## config.mk

```make
export PLATFORM = ihp-sg13g2
export DESIGN_NAME = pcss_link_deser
export DESIGN_NICKNAME = d
export VERILOG_FILES = /design/src/rtl/pcss_link_pkg.sv /design/src/rtl/pcss_beat_fifo.sv /design/src/rtl/pcss_link_deser.sv
export SDC_FILE = /design/constraint.sdc
export NUM_CORES = 1
export LEC_CHECK = 0
export ABC_CLOCK_PERIOD_IN_PS = 5400
export BUFFER_PORTS_ARGS = -buffer_cell sg13g2_buf_2
export CORE_MARGIN = 24
export CORE_UTILIZATION = 51
export CTS_BUF_LIST = sg13g2_buf_8
export CTS_CLUSTER_SIZE = 7
export DETAILED_ROUTE_END_ITERATION = 8
export GPL_ROUTABILITY_DRIVEN = 0
export PLACE_DENSITY = 0.71
export SETUP_SLACK_MARGIN = 0.05
export SKIP_CTS_REPAIR_TIMING = 1
export SLEW_MARGIN = 20
export SYNTH_ARGS = -nofsm -noshare
export SYNTH_HDL_FRONTEND = slang
export SYNTH_SLANG_ARGS = --single-unit
export TNS_END_PERCENT = 5
```

## constraint.sdc

```tcl
create_clock -name clk -period 5.4 [get_ports clk]
set_input_delay 0.81 -clock clk [delete_from_list [all_inputs] [get_ports clk]]
set_output_delay 0.81 -clock clk [all_outputs]
set_load 0.1 [all_outputs]
```

## src/rtl/pcss_link_pkg.sv

```systemverilog
// Shared constants and helpers for the chip-link receive deserializer.
package pcss_link_pkg;

  // Link words packed into one host beat.
  localparam int LANES = 4;

  // Widest word the parity helper accepts. Narrower words are zero-extended,
  // which does not change the XOR.
  localparam int PAR_MAXW = 64;

  // Byte enables for a flushed partial beat, indexed by the number of lanes
  // filled. Index 0 never flushes, so it carries the full-beat value.
  // The table assumes 16-bit link words packed into an 8-byte beat.
  function automatic logic [7:0] keep_for_idx(input logic [1:0] idx);
    logic [7:0] keep;
    keep = 8'hFF;
    case (idx)
      2'd1:    keep = 8'h03;
      2'd2:    keep = 8'h0F;
      2'd3:    keep = 8'h3F;
      default: keep = 8'hFF;
    endcase
    return keep;
  endfunction

  // Expected parity bit for a data word: the XOR of all of its bits.
  function automatic logic calc_par(input logic [PAR_MAXW-1:0] d);
    return ^d;
  endfunction

endpackage

```

## src/rtl/pcss_beat_fifo.sv

```systemverilog
// First-word-fall-through beat FIFO between the link packer and the host
// AXI-stream port. Head data reads as zero while the FIFO is empty.
module pcss_beat_fifo
  import pcss_link_pkg::*;
#(
  parameter int WIDTH = 73,
  parameter int DEPTH = 8
) (
  input  logic                       clk,
  input  logic                       rst_n,
  input  logic                       push,
  input  logic [WIDTH-1:0]           push_data,
  input  logic                       pop,
  output logic [WIDTH-1:0]           pop_data,
  output logic                       full,
  output logic                       empty,
  output logic [$clog2(DEPTH):0]     count
);

  localparam int AW   = $clog2(DEPTH);
  localparam int CNTW = AW + 1;

  logic [WIDTH-1:0] mem [DEPTH];
  logic [AW-1:0]    wr_ptr;
  logic [AW-1:0]    rd_ptr;
  logic [CNTW-1:0]  count_q;
  logic             do_push;
  logic             do_pop;

  assign full     = (count_q == CNTW'(DEPTH));
  assign empty    = (count_q == '0);
  assign count    = count_q;
  assign do_push  = push && !full;
  assign do_pop   = pop && !empty;
  assign pop_data = empty ? '0 : mem[rd_ptr];

  // Pointer and occupancy bookkeeping; pointers wrap naturally at DEPTH.
  always_ff @(posedge clk or negedge rst_n) begin
    if (!rst_n) begin
      wr_ptr  <= '0;
      rd_ptr  <= '0;
      count_q <= '0;
    end else begin
      if (do_push) wr_ptr <= wr_ptr + AW'(1);
      if (do_pop)  rd_ptr <= rd_ptr + AW'(1);
      case ({do_push, do_pop})
        2'b10:   count_q <= count_q + CNTW'(1);
        2'b01:   count_q <= count_q - CNTW'(1);
        default: count_q <= count_q;
      endcase
    end
  end

  // Storage write; contents need no reset because the head is masked when empty.
  always_ff @(posedge clk) begin
    if (do_push) mem[wr_ptr] <= push_data;
  end

endmodule

```

## src/rtl/pcss_link_deser.sv

```systemverilog
// Chip-to-host deserializer: checks parity on 16-bit link words, packs four
// words into a 64-bit AXI-stream beat, flushes partial beats after link idle
// time and buffers beats in a FWFT FIFO.
module pcss_link_deser
  import pcss_link_pkg::*;
#(
  parameter int CHIPDATA_WIDTH = 16,
  parameter int DATA_WIDTH     = 64,
  parameter int FIFO_DEPTH     = 8,
  parameter int FLUSH_CYC      = 32,
  parameter int ERRW           = 16
) (
  input  logic                      clk,
  input  logic                      rst_n,
  input  logic [CHIPDATA_WIDTH-1:0] link_data_in,
  input  logic                      link_valid,
  input  logic                      link_par,
  output logic                      link_ready,
  output logic                      link_err,
  output logic [DATA_WIDTH-1:0]     m_axis_tdata,
  output logic                      m_axis_tvalid,
  output logic                      m_axis_tlast,
  output logic [DATA_WIDTH/8-1:0]   m_axis_tkeep,
  input  logic                      m_axis_tready,
  output logic [ERRW-1:0]           par_err_cnt
);

  localparam int KW    = DATA_WIDTH / 8;
  localparam int EW    = DATA_WIDTH + KW + 1;
  localparam int CNTW  = $clog2(FIFO_DEPTH) + 1;
  localparam int TW    = $clog2(FLUSH_CYC + 1);
  localparam int LOW_W = DATA_WIDTH - CHIPDATA_WIDTH;
  localparam logic [TW-1:0] FLUSH_TC = TW'(FLUSH_CYC);
  localparam logic [1:0]    LAST_IDX = 2'(LANES - 1);

  logic [1:0]            idx_q;
  logic [DATA_WIDTH-1:0] asm_q;
  logic [TW-1:0]         timer_q;

  logic                  xfer;
  logic                  par_ok;
  logic                  good_xfer;
  logic                  bad_xfer;
  logic                  beat_done;
  logic                  flush_fire;

  logic                  fifo_push;
  logic                  fifo_pop;
  logic                  fifo_full;
  logic                  fifo_empty;
  logic [CNTW-1:0]       fifo_count;
  logic [CNTW-1:0]       cnt_nxt;
  logic [EW-1:0]         push_entry;
  logic [EW-1:0]         head_entry;

  assign xfer      = link_valid && link_ready;
  assign par_ok    = (calc_par(PAR_MAXW'(link_data_in)) == link_par);
  assign good_xfer = xfer && par_ok;
  assign bad_xfer  = xfer && !par_ok;
  assign beat_done = good_xfer && (idx_q == LAST_IDX);

  // Any transfer on the expiry cycle wins over the flush.
  assign flush_fire = (idx_q != 2'd0) && !xfer && (timer_q == FLUSH_TC) && !fifo_full;

  assign fifo_push = beat_done || flush_fire;
  assign fifo_pop  = m_axis_tvalid && m_axis_tready;

  // Select the FIFO entry: a full beat closes with the live word in the top
  // lane, a flush sends the assembly register as-is (unused lanes are zero).
  always_comb begin
    push_entry = {1'b0, {KW{1'b1}}, link_data_in, asm_q[LOW_W-1:0]};
    if (flush_fire) begin
      push_entry = {1'b1, KW'(keep_for_idx(idx_q)), asm_q};
    end
  end

  // Occupancy after this edge, used to register the ready flag so the chip
  // side never sees a combinational path from tready.
  always_comb begin
    cnt_nxt = fifo_count;
    if (fifo_push && !fifo_pop) begin
      cnt_nxt = fifo_count + CNTW'(1);
    end else if (!fifo_push && fifo_pop) begin
      cnt_nxt = fifo_count - CNTW'(1);
    end
  end

  // Registered receiver-ready flag.
  always_ff @(posedge clk or negedge rst_n) begin
    if (!rst_n) begin
      link_ready <= 1'b0;
    end else begin
      link_ready <= (cnt_nxt != CNTW'(FIFO_DEPTH));
    end
  end

  // Lane packing: good words fill lanes in arrival order; a full beat or a
  // flush clears the assembly register.
  always_ff @(posedge clk or negedge rst_n) begin
    if (!rst_n) begin
      idx_q <= 2'd0;
      asm_q <= '0;
    end else if (good_xfer) begin
      if (idx_q == LAST_IDX) begin
        idx_q <= 2'd0;
        asm_q <= '0;
      end else begin
        asm_q[idx_q*CHIPDATA_WIDTH +: CHIPDATA_WIDTH] <= link_data_in;
        idx_q <= idx_q + 2'd1;
      end
    end else if (flush_fire) begin
      idx_q <= 2'd0;
      asm_q <= '0;
    end
  end

  // Idle timer for a held partial beat; saturates at the terminal count
  // while the FIFO has no room for the flush.
  always_ff @(posedge clk or negedge rst_n) begin
    if (!rst_n) begin
      timer_q <= '0;
    end else if (xfer || (idx_q == 2'd0) || flush_fire) begin
      timer_q <= '0;
    end else if (timer_q != FLUSH_TC) begin
      timer_q <= timer_q + TW'(1);
    end
  end

  // Parity error pulse and saturating error count.
  always_ff @(posedge clk or negedge rst_n) begin
    if (!rst_n) begin
      link_err    <= 1'b0;
      par_err_cnt <= '0;
    end else begin
      link_err <= bad_xfer;
      if (bad_xfer && (par_err_cnt != '1)) begin
        par_err_cnt <= par_err_cnt + ERRW'(1);
      end
    end
  end

  pcss_beat_fifo #(
    .WIDTH (EW),
    .DEPTH (FIFO_DEPTH)
  ) u_beat_fifo (
    .clk       (clk),
    .rst_n     (rst_n),
    .push      (fifo_push),
    .push_data (push_entry),
    .pop       (fifo_pop),
    .pop_data  (head_entry),
    .full      (fifo_full),
    .empty     (fifo_empty),
    .count     (fifo_count)
  );

  assign m_axis_tvalid = !fifo_empty;
  assign {m_axis_tlast, m_axis_tkeep, m_axis_tdata} = head_entry;

endmodule
```

Yosys cells after proc, flatten, opt, wreduce, memory -nomap -nowiden:

Memory sizes are Yosys's and may differ from the RTL's.
Cells that the tools add are included.

* register bits after elaboration: 100
* logic and storage cells: 77
* bits in writable memories: 584
* memories: 1

* $add $sub $neg: 8
* shifts and indexed selects: 2
* muxes and demuxes: 17
* reduce and logical (&&, ||, !) cells: 29
* eq/ne operators: 11

Memory list
* u_beat_fifo.mem: depth 8, bits a word 73, rd ports 1, clocked after memory_dff 0, wr ports 1, line pcss_beat_fifo.sv:23 `logic [WIDTH-1:0] mem [DEPTH];`

Operators with widths (count)
* two-way mux 64 bit: 3
* two-way mux 73 bit: 2
* bitwise mux 64 bit: 1
* parity 64 bit: 1
* variable shift 16 x 34 -> 64 bit, first input constant: 1
* indexed part select 16 x 34 -> 64 bit: 1
* negation 6 -> 34 bit: 1
* one-hot mux 8 bit (3 select lines): 1
* adder 16 x 1 -> 16 bit, second input constant: 1
* inequality test 16 bit, second input constant: 1
* logical AND 1 bit: 13
* two-way mux 6 bit: 2
* two-way mux 4 bit: 2
* one-hot mux 4 bit (2 select lines): 1
* nonzero test 2 bit: 4
* adder 3 x 1 -> 3 bit, second input constant: 2
* adder 6 x 1 -> 6 bit, second input constant: 1
* == test 2 bit, second input constant: 3
* == test 6 bit, second input constant: 1
* zero test 1 bit: 6
* two-way mux 2 bit: 3
* inequality test 6 bit, second input constant: 1
* adder 4 x 1 -> 4 bit, second input constant: 1
* == test 2 x 1 -> 1 bit, second input constant: 2
* 9 further kinds: 12

Depth between registers and ports, before layout:

Gate-level depths: netlist (run 1).

* depth after elaboration: 11
* mapped depth: 15
* gate-level depth less buffers: 9

By module:

Synthesis (run 1) repeated with hierarchy kept, for this count alone.

* cells, all modules: 2070
* area total of the unflattened synthesis: 56001.0 µm²

Modules (own cells, without submodules)
* pcss_beat_fifo: times used 1, cells an instance 1728, area each 49902.3 µm², seq. area each 29099.3 µm²
* pcss_link_deser: times used 1, cells an instance 342, area each 6098.7 µm², seq. area each 3625.2 µm²

Worst setup path after synthesis (run 1):

No wires, ideal clock.

* kind: register to output
* start: register u_beat_fifo.rd_ptr[0]
* end: output port m_axis_tkeep[3]
* arrival time: 2.210 ns
* cell stages (with the launch flop): 8
* setup slack: 2.380 ns
* path through: dfrbpq_1 buf_1 buf_2 buf_1 mux4_1 nand2_1 a21oi_1 buf_1

* word-level cells in the longest chain between the ends: 2

RTL lines
* start: declaration: line pcss_beat_fifo.sv:25 `logic [AW-1:0] rd_ptr;`
* start signal: assignment: line pcss_beat_fifo.sv:45 `if (do_pop) rd_ptr <= rd_ptr + AW'(1);`
* memory read (8 x 73 bit)
* two-way mux 73 bit: line pcss_beat_fifo.sv:35 `assign pop_data = empty ? '0 : mem[rd_ptr];`
* end: declaration: line pcss_link_deser.sv:23 `output logic [DATA_WIDTH/8-1:0] m_axis_tkeep,`

Every way passes these cells.

Final worst setup path (run 1):

* start: register u_beat_fifo.rd_ptr[0]
* end: output port m_axis_tdata[56]

* word-level cells in the longest chain between the ends: 2

RTL lines
* memory read (8 x 73 bit)
* two-way mux 73 bit: line pcss_beat_fifo.sv:35
* end: declaration: line pcss_link_deser.sv:20 `output logic [DATA_WIDTH-1:0] m_axis_tdata,`

Every way passes these cells.

==> out/results.tsv, run 1 <==
stage	metric	value	unit
power	switching_share	26.3	%
power	clkPwrFrac	17.0	%
floorplanning	rows	85	
floorplanning	die_h	372	um
routing	wl	99400	um
power	pwr-share-comb	29.1	%
worst_setup_path	timing.rr.end	u_beat_fifo.mem[5][32]	
sta	final_hold_viol_count	0	
synthesis	synth_top_area_share	57.5	%
routing	viasPerCell	6.08	
clock_tree	cts_tree	built	
synthesis	synthTopCellsByCount	628 x dfrbpq_1, 386 x mux2_1, 248 x nand2_1	
power	power	15900	uW
place	portBuffers	112	
worst_setup_path	ff2ff_setup_slack	2700	ps
sta	setup_viol	0	
clock_tree	root_buffer	buf_8	
clock_tree	clk_pin_slew_worst_paths	30	ps
worst_setup_path	r2r-start	timer_q[0]	
synthesis	synth_comb_area_leader	multiplexers	
run	max_cap_viol_count	0	
floorplanning	die_w	372	um
routing	routed-wl-metal4	1560	um
synthesis	synth_mux_area_share	22.8	%
sta	max_freq	290	MHz
routing	wl_per_cell	32.9	um
synthesis	synthXorXnorAreaFrac	1.27	%
synthesis	ys_seq_area_share	57.5	%
worst_setup_path	endpoint_kind	output pin	
synthesis	yosysMostFrequentCell	dfrbpq_1	
global_route	grt_pass1_wl	150000	um
sta	finClkSkew	9.72	ps
sta	post-route-min-period	3450	ps
synthesis	synthSimpleGateAreaFrac	7.03	%
power	p_per_area	266	nW/um^2
worst_setup_path	critPathMaxFanout	8	
sta	worst_pin_slew	619	ps
clock_tree	numCtsBuffers	107	
cells_and_area	fin_cells	3016	
floorplanning	die-area	138000	sq um
floorplanning	core_area	104000	sq um
global_route	grt_overflow	0	
sta	fin_tns_setup	0	ps
hold_path	hold_depth	2	
status	violations	max-fanout violations	
global_route	grt_pass1_vias	19900	
hold_path	hold_path.class	register to register	
routing	dr_total_vias	18300	
routing	drc	0	
floorplanning	start_util	51.5	%
synthesis	ys.flop_type	dfrbpq_1	
global_route	grt_usage	9.36	%
synthesis	synth.distinct_cells	37	
sta	slew_violations	0	
synthesis	synth-compound-area-share	4.82	%
place	dp.final_hpwl	75600	um
synthesis	synth_top_area_cell	dfrbpq_1	
sta	rsz0062_at_grt	no	
place	dp_cells	2902	
sta	relSlewSlack	75.3	%
hold_path	hold_end	u_beat_fifo.mem[6][50]	
synthesis	yosys_warnings	1	
sta	hold_slack	284	ps
hold_path	hold_start	u_beat_fifo.mem[6][50]	
synthesis	yosys-top-cells-area	dfrbpq_1 57%, mux2_1 13%, mux4_1 9.7%, nand2_1 3.4%, o21ai_1 2.5%	
clock_tree	clock_sinks	628	
synthesis	synthCells	2233	
worst_setup_path	required	4590	ps
power	power_switching	4190	uW
cells_and_area	n_fill_cell	5128	
clock_tree	htreeDepth	4	
routing	route.metal3.wl	44900	um
status	status	finished with violations	
clock_tree	insertion_delay	390	ps
global_route	antenna_found_initial	0	
worst_setup_path	cp-start-kind	register	
floorplanning	pin_count	113	
worst_setup_path	cp.arrival	2640	ps
routing	ant_nets	0	
global_route	grt_max_degree	17	
power	pwr-share-seq	53.9	%
sta	period_share	63.8	%
cells_and_area	antennaDiodeCount	0	
worst_setup_path	worst-setup-path-type	register to output pin	
routing	dr.pass1.iters	5	
synthesis	synth_seq_cells	628	
routing	highest_layer	Metal5	
power	peakVddDrop	3870	uV
worst_setup_path	ff2ff_path_depth	11	
clock_tree	cts_buffer_depth	3	
floorplanning	num_tap_cells	0	
synthesis	syn_area	53500	sq um
routing	drt_iter0_markers	832	
power	p_int	11700	uW
cells_and_area	drive_above_1_share	8.42	%
sta	fanout_violations	1	
cells_and_area	fin_nets	3032	
synthesis	syn_area_per_cell	24.0	sq um
routing	wl_metal2	52900	um
power	power_leakage	3.12	uW
cells_and_area	area_delta_synth_final	11.9	%
## routing by layer
layer   vias up  GRT usage (%)
Metal5        -              0
Metal4        2         0.0581
Metal3      244           15.5
Metal2     8639           22.6
Metal1     9463              -
## kinds of logic after synthesis
| family | count (synthesis) |
|---|---|
| compound gates | 273 |
| other cells | 1 |
| buf+inv | 312 |
| flops | 628 |
| mux | 523 |
| xor+xnor | 47 |
| simple gates | 449 |
## layout make-up
cell class	instances	area [sq um]	area share (%)
flip-flops and latches	628	30800	51.4
multi-input cells	1292	19200	32.1
tie cells	544	3950	6.59
repair buffers	376	2940	4.92
clock buffers	113	2670	4.45
inverters	62	337	0.563
clock inverters	1	7.26	0.0121
## how the worst max path moves through the flow
| stage | from | to | slack (ps) |
|---|---|---|---|
| after floorplan | u_beat_fifo.rd_ptr[0] | m_axis_tkeep[3] | 2380 |
| final | u_beat_fifo.rd_ptr[0] | m_axis_tdata[56] | 1950 |
| after detailed placement | link_data_in[11] | u_beat_fifo.mem[5][32] | 1940 |
| after global placement | link_data_in[11] | u_beat_fifo.mem[5][31] | 1960 |
| after CTS | u_beat_fifo.rd_ptr[0] | m_axis_tdata[50] | 1830 |
| after global routing | u_beat_fifo.rd_ptr[0] | m_axis_tdata[50] | 1660 |
## metrics by stage
stage	util, %	cell area, sq um	worst slack, ps
after floorplan	-	57500	2380
after global placement	55.1	57200	1960
after detailed placement	55.1	57200	1940
after CTS	57.6	59900	1830
after global routing	57.6	59900	1660
final	57.6	59900	1950
## worst max-delay path, cell delays in order, from the launching register on
cell      delay (ps)
dfrbpq_1         320
buf_4            230
buf_1            320
buf_1            280
buf_1            390
mux4_1           270
nand2b_1          60
a21oi_1          110
buf_2            250
## power groups by stage
stage	Sequential (uW)	Combinational (uW)	Clock, uW
after floorplan	8470	3850	0
after detailed placement	8660	4640	0
final	8590	4640	2710
after CTS	8600	4660	2740
after global placement	8620	4580	0
after global routing	8690	4940	2910
## placed cells by master (no fill, tap or decap), types with 15 or more instances in the layout
master / netlist / layout
buf_1: 111 / 260
a22oi_1: 37 / 37
nor3_2: 15 / 15
mux4_1: 136 / 136
xnor2_1: 38 / 38
nor2_1: 26 / 26
nand2_1: 248 / 248
mux2_1: 386 / 386
inv_1: 62 / 62
o21ai_1: 149 / 149
buf_2: 35 / 115
buf_8: 47 / 113
nand3_1: 27 / 27
tiehi: 1 / 544
a21oi_1: 78 / 78
dfrbpq_1: 628 / 628
nand2b_1: 92 / 92
## sequential cells by signal (all words and copies together) (netlist names), 2 cells and up
register and count:
u_beat_fifo.wr_ptr 3, u_beat_fifo.rd_ptr 3, timer_q 6, par_err_cnt 16, idx_q 2, u_beat_fifo.count 4, u_beat_fifo.mem 544, asm_q 48
(Power assumes the default switching activity.)
==> run 2: changes to the inputs <==
--- a/config.mk
+++ b/config.mk
@@ -5,7 +5,8 @@
 export SDC_FILE = /design/constraint.sdc
 export NUM_CORES = 1
 export LEC_CHECK = 0
-export ABC_CLOCK_PERIOD_IN_PS = 5400
+export ABC_AREA = 1
+export ABC_CLOCK_PERIOD_IN_PS = 3600
 export BUFFER_PORTS_ARGS = -buffer_cell sg13g2_buf_2
 export CORE_MARGIN = 24
 export CORE_UTILIZATION = 51
@@ -13,7 +14,7 @@
 export CTS_CLUSTER_SIZE = 7
 export DETAILED_ROUTE_END_ITERATION = 8
 export GPL_ROUTABILITY_DRIVEN = 0
-export PLACE_DENSITY = 0.71
+export PLACE_DENSITY = 0.7
 export SETUP_SLACK_MARGIN = 0.05
 export SKIP_CTS_REPAIR_TIMING = 1
 export SLEW_MARGIN = 20
==> constraint.sdc (replaced) <==
create_clock -name clk -period 3.6 [get_ports clk]
set_input_delay 0.54 -clock clk [delete_from_list [all_inputs] [get_ports clk]]
set_output_delay 0.54 -clock clk [all_outputs]
set_load 0.1 [all_outputs]
==> run 2 against run 1 <==
Net effect:
- the flow still finishes with violations (max-fanout violations)
- wire length grew 9.8%
- flip-flop and latch count is the same
- register-to-register slack lost 1700 ps
- non-clock buffer count grew 157
- worst hold slack lost 6.6 ps
- final cell count grew 36%
- critical endpoint is now m_axis_tdata[15]
- highest routed layer unchanged
==> out/results.tsv, run 2 <==
stage	metric	value	unit
worst_setup_path	endpoint_kind	output pin	
cells_and_area	fin_area	62400	sq um
synthesis	syn_area	54700	sq um
hold_path	hold_path.class	register to register	
clock_tree	clk_pin_slew_worst_paths	30	ps
synthesis	syn_area_per_cell	17.1	sq um
status	status	finished with violations	
sta	post-route-min-period	2940	ps
synthesis	synthCells	3201	
power	peakVddDrop	17000	uV
clock_tree	cts_tree	built	
routing	drt_iter0_markers	1190	
routing	wl	109000	um
worst_setup_path	cp-start-kind	register	
synthesis	synthTopCellsByCount	628 x dfrbpq_1, 522 x nand2_1, 488 x o21ai_1	
clock_tree	numCtsBuffers	107	
clock_tree	insertion_delay	390	ps
synthesis	yosys_warnings	1	
floorplanning	start_util	52.0	%
cells_and_area	fin_cells	4107	
floorplanning	num_tap_cells	0	
cells_and_area	fin_nets	4122	
sta	setup_viol	0	
worst_setup_path	cp.arrival	2400	ps
status	violations	max-fanout violations	
cells_and_area	largest_register_ffs	544	
place	dp.final_hpwl	83400	um
sta	period_share	81.7	%
worst_setup_path	worst-setup-path-type	register to output pin	
floorplanning	die_w	376	um
place	dpl_cell_area	59800	sq um
clock_tree	htreeDepth	4	
sta	finClkSkew	10.9	ps
sta	worst_pin_slew	517	ps
clock_tree	root_buffer	buf_8	
synthesis	yosysMostFrequentCell	dfrbpq_1	
global_route	grt_overflow	0	
power	p_per_area	434	nW/um^2
synthesis	yosys-top-cells-area	dfrbpq_1 56%, o21ai_1 8.1%, nand2_1 6.9%, nand3_1 5.2%, nand2b_1 3.8%	
sta	fin_tns_setup	0	ps
floorplanning	rows	85	
global_route	grt_usage	9.92	%
cells_and_area	antennaDiodeCount	0	
sta	relSlewSlack	79.4	%
cells_and_area	fin_util	59.4	%
synthesis	ys.flop_type	dfrbpq_1	
cells_and_area	layout_commonest_cell	dfrbpq_1	
routing	dr.pass1.iters	7	
floorplanning	die_h	376	um
sta	final_hold_viol_count	0	
synthesis	synth_top_area_cell	dfrbpq_1	
cells_and_area	drive_above_1_share	7.09	%
sta	fanout_violations	1	
global_route	grt_pass1_vias	24200	
sta	rsz0062_at_grt	no	
routing	viasPerCell	5.83	
clock_tree	clock_sinks	628	
worst_setup_path	critPathMaxFanout	8	
global_route	grt_max_degree	17	
cells_and_area	area_delta_synth_final	14.1	%
global_route	grt_pass1_wl	167000	um
sta	max_freq	340	MHz
routing	drc	0	
routing	routed-wl-metal4	3300	um
routing	ant_nets	0	
cells_and_area	reg_top3	u_beat_fifo.mem x544, asm_q x48, par_err_cnt x16	
synthesis	synth_top_area_share	56.2	%
clock_tree	cts_buffer_depth	3	
synthesis	ys_seq_area_share	56.2	%
floorplanning	die-area	141000	sq um
place	dp_cells	3992	
sta	hold_slack	277	ps
routing	wl_per_cell	26.6	um
routing	dr_total_vias	24000	
cells_and_area	n_fill_cell	5622	
floorplanning	core_area	105000	sq um
run	max_cap_viol_count	0	
power	power_leakage	2.99	uW
routing	wl_metal2	55600	um
place	portBuffers	112	
cells_and_area	mostFrequentLayoutCells	628 x dfrbpq_1, 544 x tiehi, 522 x nand2_1, 488 x o21ai_1, 395 x buf_1	
worst_setup_path	required	3060	ps
routing	route.metal3.wl	50200	um
synthesis	synth_seq_cells	628	
cells_and_area	regMostFlops	u_beat_fifo.mem	
global_route	antenna_found_initial	0	
synthesis	synth.distinct_cells	30	
sta	slew_violations	0	
floorplanning	pin_count	113	
==> run 2: cell count changes after synthesis, moves of 49 or more <==
cell / change
mux4_1: -136
nand3_1: +289
and3_1: +65
nor2_1: +144
nand2_1: +274
o21ai_1: +339
a21oi_1: +135
nand2b_1: +139
mux2_1: -385
a22oi_1: +49
==> run 2: cell families (layout without fill, tap and decap cells) <==
logic type	count (synthesis)	in the layout	synth area share, %
other	1	544	0.0133
muxes	1	1	0.0332
and+or+nand+nor	1356	1356	20.8
DFF	628	628	56.2
buffers and inverters	387	750	8.52
AOI/OAI and AO/OA	788	788	13.4
xor gates and xnor gates	40	40	1.06
==> run 2: power by group <==
group          switching, uW  internal, uW
clock network           1780          2300
logic                   6520          3330
registers                707         12400
==> run 2: area by class of cell <==
class / instances / area (sq um) / area share (%)
Sequential cell: 628 / 30800 / 49.3
Multi-Input combinational cell: 2185 / 19300 / 30.9
Timing Repair Buffer: 533 / 5200 / 8.33
Tie cell: 544 / 3950 / 6.32
Clock buffer: 113 / 2670 / 4.27
Inverter: 102 / 562 / 0.901
Clock inverter: 2 / 10.9 / 0.0174
==> run 2: critical path, stage by stage (launching register included) <==
cell      delay, ps
dfrbpq_1        270
buf_1           200
buf_1           180
buf_1           180
buf_1           230
buf_1           200
buf_1           190
nand2b_1         80
nand3_1          50
nand3_1         110
and3_1          130
buf_2           190
==> run 2: per-stage QoR <==
stage	setup WS (ps)	power, uW
after CTS	601	27200
final	659	27100
after floorplan	1230	19600
after global placement	820	23000
after global routing	388	28400
after detailed placement	748	23100
==> run 2: final timing paths <==
kind                       cells past startpoint  slack [ps]             startpoint                      to
max                                           11         660  u_beat_fifo.rd_ptr[0]        m_axis_tdata[15]
min                                            1         280             timer_q[0]              timer_q[0]
max reg2reg                                   14        1000             timer_q[0]  u_beat_fifo.mem[4][31]
min reg2reg                                    1         280             timer_q[0]              timer_q[0]
max in group asynchronous                      4        2390                  rst_n               asm_q[34]
min in group asynchronous                      1         350                  rst_n          par_err_cnt[8]
==> run 2: metal layers <==
| metal | vias up | share of wire, % | track usage (%) |
|---|---|---|---|
| Metal2 | 11000 | 51 | 23.4 |
| Metal4 | 6 | 3.0 | 0.160 |
| Metal3 | 464 | 46 | 16.8 |
| Metal1 | 12500 | - | - |
| Metal5 | - | 0.022 | 0 |
==> run 3: changes to the inputs <==
--- a/config.mk
+++ b/config.mk
@@ -6,7 +6,7 @@
 export NUM_CORES = 1
 export LEC_CHECK = 0
 export ABC_AREA = 1
-export ABC_CLOCK_PERIOD_IN_PS = 3600
+export ABC_CLOCK_PERIOD_IN_PS = 2880
 export BUFFER_PORTS_ARGS = -buffer_cell sg13g2_buf_2
 export CORE_MARGIN = 24
 export CORE_UTILIZATION = 51
==> constraint.sdc (replaced) <==
create_clock -name clk -period 2.88 [get_ports clk]
set_input_delay 0.432 -clock clk [delete_from_list [all_inputs] [get_ports clk]]
set_output_delay 0.432 -clock clk [all_outputs]
set_load 0.1 [all_outputs]
==> run 3 against run 2 <==
Net effect:
- die area stayed put
- largest cell class unchanged
- global-route usage is essentially flat
- sequential share of layout area fell by 1.4 points
- the run still ends with max-fanout violations unresolved
- via count down 0.67%
- flip-flop and latch count unchanged
- combinational power increased by 43%
- wire length down 0.43%
- setup slack got worse by 360 ps
- clock power up 25%
- sequential power grew 25%
- critical endpoint is now m_axis_tdata[24]
- worst hold slack hardly changed
- non-clock buffer count increased by 25
==> out/results.tsv, run 3 (synthesis gave the netlist of run 2 again) <==
stage	metric	value	unit
worst_setup_path	cp.arrival	2150	ps
routing	drt_iter0_markers	1293	
worst_setup_path	required	2450	ps
routing	dr.pass1.iters	6	
worst_setup_path	startpoint	u_beat_fifo.rd_ptr[0]	
sta	finClkSkew	27.1	ps
floorplanning	num_tap_cells	0	
worst_setup_path	r2r-start	timer_q[0]	
sta	rsz0062_at_grt	yes	
power	pwr-share-seq	46.1	%
power	switching_share	32.3	%
sta	relSlewSlack	81.4	%
routing	wl_per_cell	26.3	um
global_route	grt_overflow	0	
cells_and_area	fin_area	64200	sq um
floorplanning	start_util	52.0	%
clock_tree	root_buffer	buf_8	
sta	worst_pin_slew	465	ps
cells_and_area	fin_util	61.1	%
power	power_leakage	2.94	uW
floorplanning	pin_count	113	
clock_tree	clock_sinks	628	
clock_tree	numCtsBuffers	107	
status	violations	max-fanout violations	
worst_setup_path	worst-setup-path-type	register to output pin	
place	portBuffers	112	
sta	final_hold_viol_count	0	
power	clkPwrFrac	14.3	%
routing	ant_nets	0	
routing	viasPerCell	5.76	
floorplanning	die_h	376	um
floorplanning	rows	85	
power	pwr-share-comb	39.6	%
run	max_cap_viol_count	0	
sta	fin_tns_setup	0	ps
sta	slew_violations	0	
power	power_switching	11500	uW
power	peakVddDrop	27300	uV
clock_tree	clk_pin_slew_worst_paths	30	ps
place	dp.final_hpwl	82700	um
routing	drc	0	
floorplanning	die-area	141000	sq um
sta	setup_viol	0	
clock_tree	htreeDepth	4	
place	dpl_cell_area	61600	sq um
cells_and_area	largest_register_ffs	544	
sta	max_freq	387	MHz
cells_and_area	fin_nets	4147	
cells_and_area	drive_above_1_share	7.50	%
sta	fanout_violations	1	
clock_tree	cts_buffer_depth	3	
clock_tree	cts_tree	built	
worst_setup_path	endpoint_kind	output pin	
clock_tree	insertion_delay	400	ps
cells_and_area	antennaDiodeCount	0	
floorplanning	core_area	105000	sq um
routing	dr_total_vias	23800	
global_route	grt_pass1_wl	167000	um
floorplanning	die_w	376	um
cells_and_area	fin_cells	4131	
worst_setup_path	cp-start-kind	register	
sta	period_share	89.7	%
status	status	finished with violations	
hold_path	hold_path.class	input port to async pin	
global_route	grt_max_degree	17	
cells_and_area	n_fill_cell	5381	
power	p_int	24200	uW
cells_and_area	regArea	30800	sq um
routing	wl	109000	um
cells_and_area	mostFrequentLayoutCells	628 x dfrbpq_1, 544 x tiehi, 522 x nand2_1, 488 x o21ai_1, 403 x buf_1	
global_route	grt_usage	9.91	%
cells_and_area	area_delta_synth_final	17.4	%
cells_and_area	reg_top3	u_beat_fifo.mem x544, asm_q x48, par_err_cnt x16	
global_route	grt_pass1_vias	23900	
sta	post-route-min-period	2580	ps
global_route	antenna_found_initial	0	
power	p_per_area	556	nW/um^2
cells_and_area	regMostFlops	u_beat_fifo.mem	
cells_and_area	multi_input_area	19300	sq um
cells_and_area	layout_commonest_cell	dfrbpq_1	
place	dp_cells	4017	
worst_setup_path	critPathMaxFanout	8	
-- run 3: cell count changes in the layout (fill, tap and decap cells not counted), moves of 3 or more --
| cell | change |
|---|---|
| inv_1 | -3 |
| buf_8 | -8 |
| buf_16 | +47 |
| buf_2 | -24 |
| buf_1 | +8 |
-- run 3: worst paths after layout --
path | end | slack (ps) | cells past startpoint
min in group clk | timer_q[0] | 280 | 1
worst min-delay path | par_err_cnt[8] | 280 | 1
worst max register to register | u_beat_fifo.mem[1][20] | 490 | 14
worst min register to register | timer_q[0] | 280 | 1
worst max-delay path | m_axis_tdata[24] | 300 | 10
max in group asynchronous | asm_q[4] | 1780 | 4
-- run 3: through the flow --
stage	worst slack (ps)	power [uW]	hold WS (ps)
2_1_floorplan	620	24500	245
3_3_place_gp	405	30500	263
3_5_place_dp	267	30700	265
4_1_cts	74.5	35800	239
5_1_grt	0.169	37300	152
6_report	296	35700	277
-- run 3: layout make-up --
type	count	share of cell area (%)
clock buffers	113	4.15
clock inverters	1	0.0113
inverters	102	0.878
multi-input cells	2185	30.0
flip-flops and latches	628	47.9
tie cells	544	6.15
repair buffers	558	10.9
-- run 3: routing by layer --
metal   global-route usage (%)  wire length [um]
Metal2                    23.4             55500
Metal3                    16.8             50200
Metal4                  0.0947              2910
Metal5                       0                50
-- run 3: worst max-delay path, stage by stage (launching register included) --
cell      delay (ps)
dfrbpq_1         250
buf_1            170
nor2_1           140
buf_8            140
buf_1            180
buf_1            190
buf_1            200
a22oi_1          120
nand3_1           50
and3_1           180
buf_16           120
-- run 3: power groups by stage --
| stage | Sequential [uW] | Clock [uW] | Combinational (uW) |
|---|---|---|---|
| 6_report | 16500 | 5120 | 14100 |
| 5_1_grt | 16600 | 5470 | 15200 |
| 4_1_cts | 16400 | 5140 | 14200 |
| 3_5_place_dp | 16600 | 0 | 14100 |
| 3_3_place_gp | 16500 | 0 | 14000 |
| 2_1_floorplan | 16400 | 0 | 8040 |
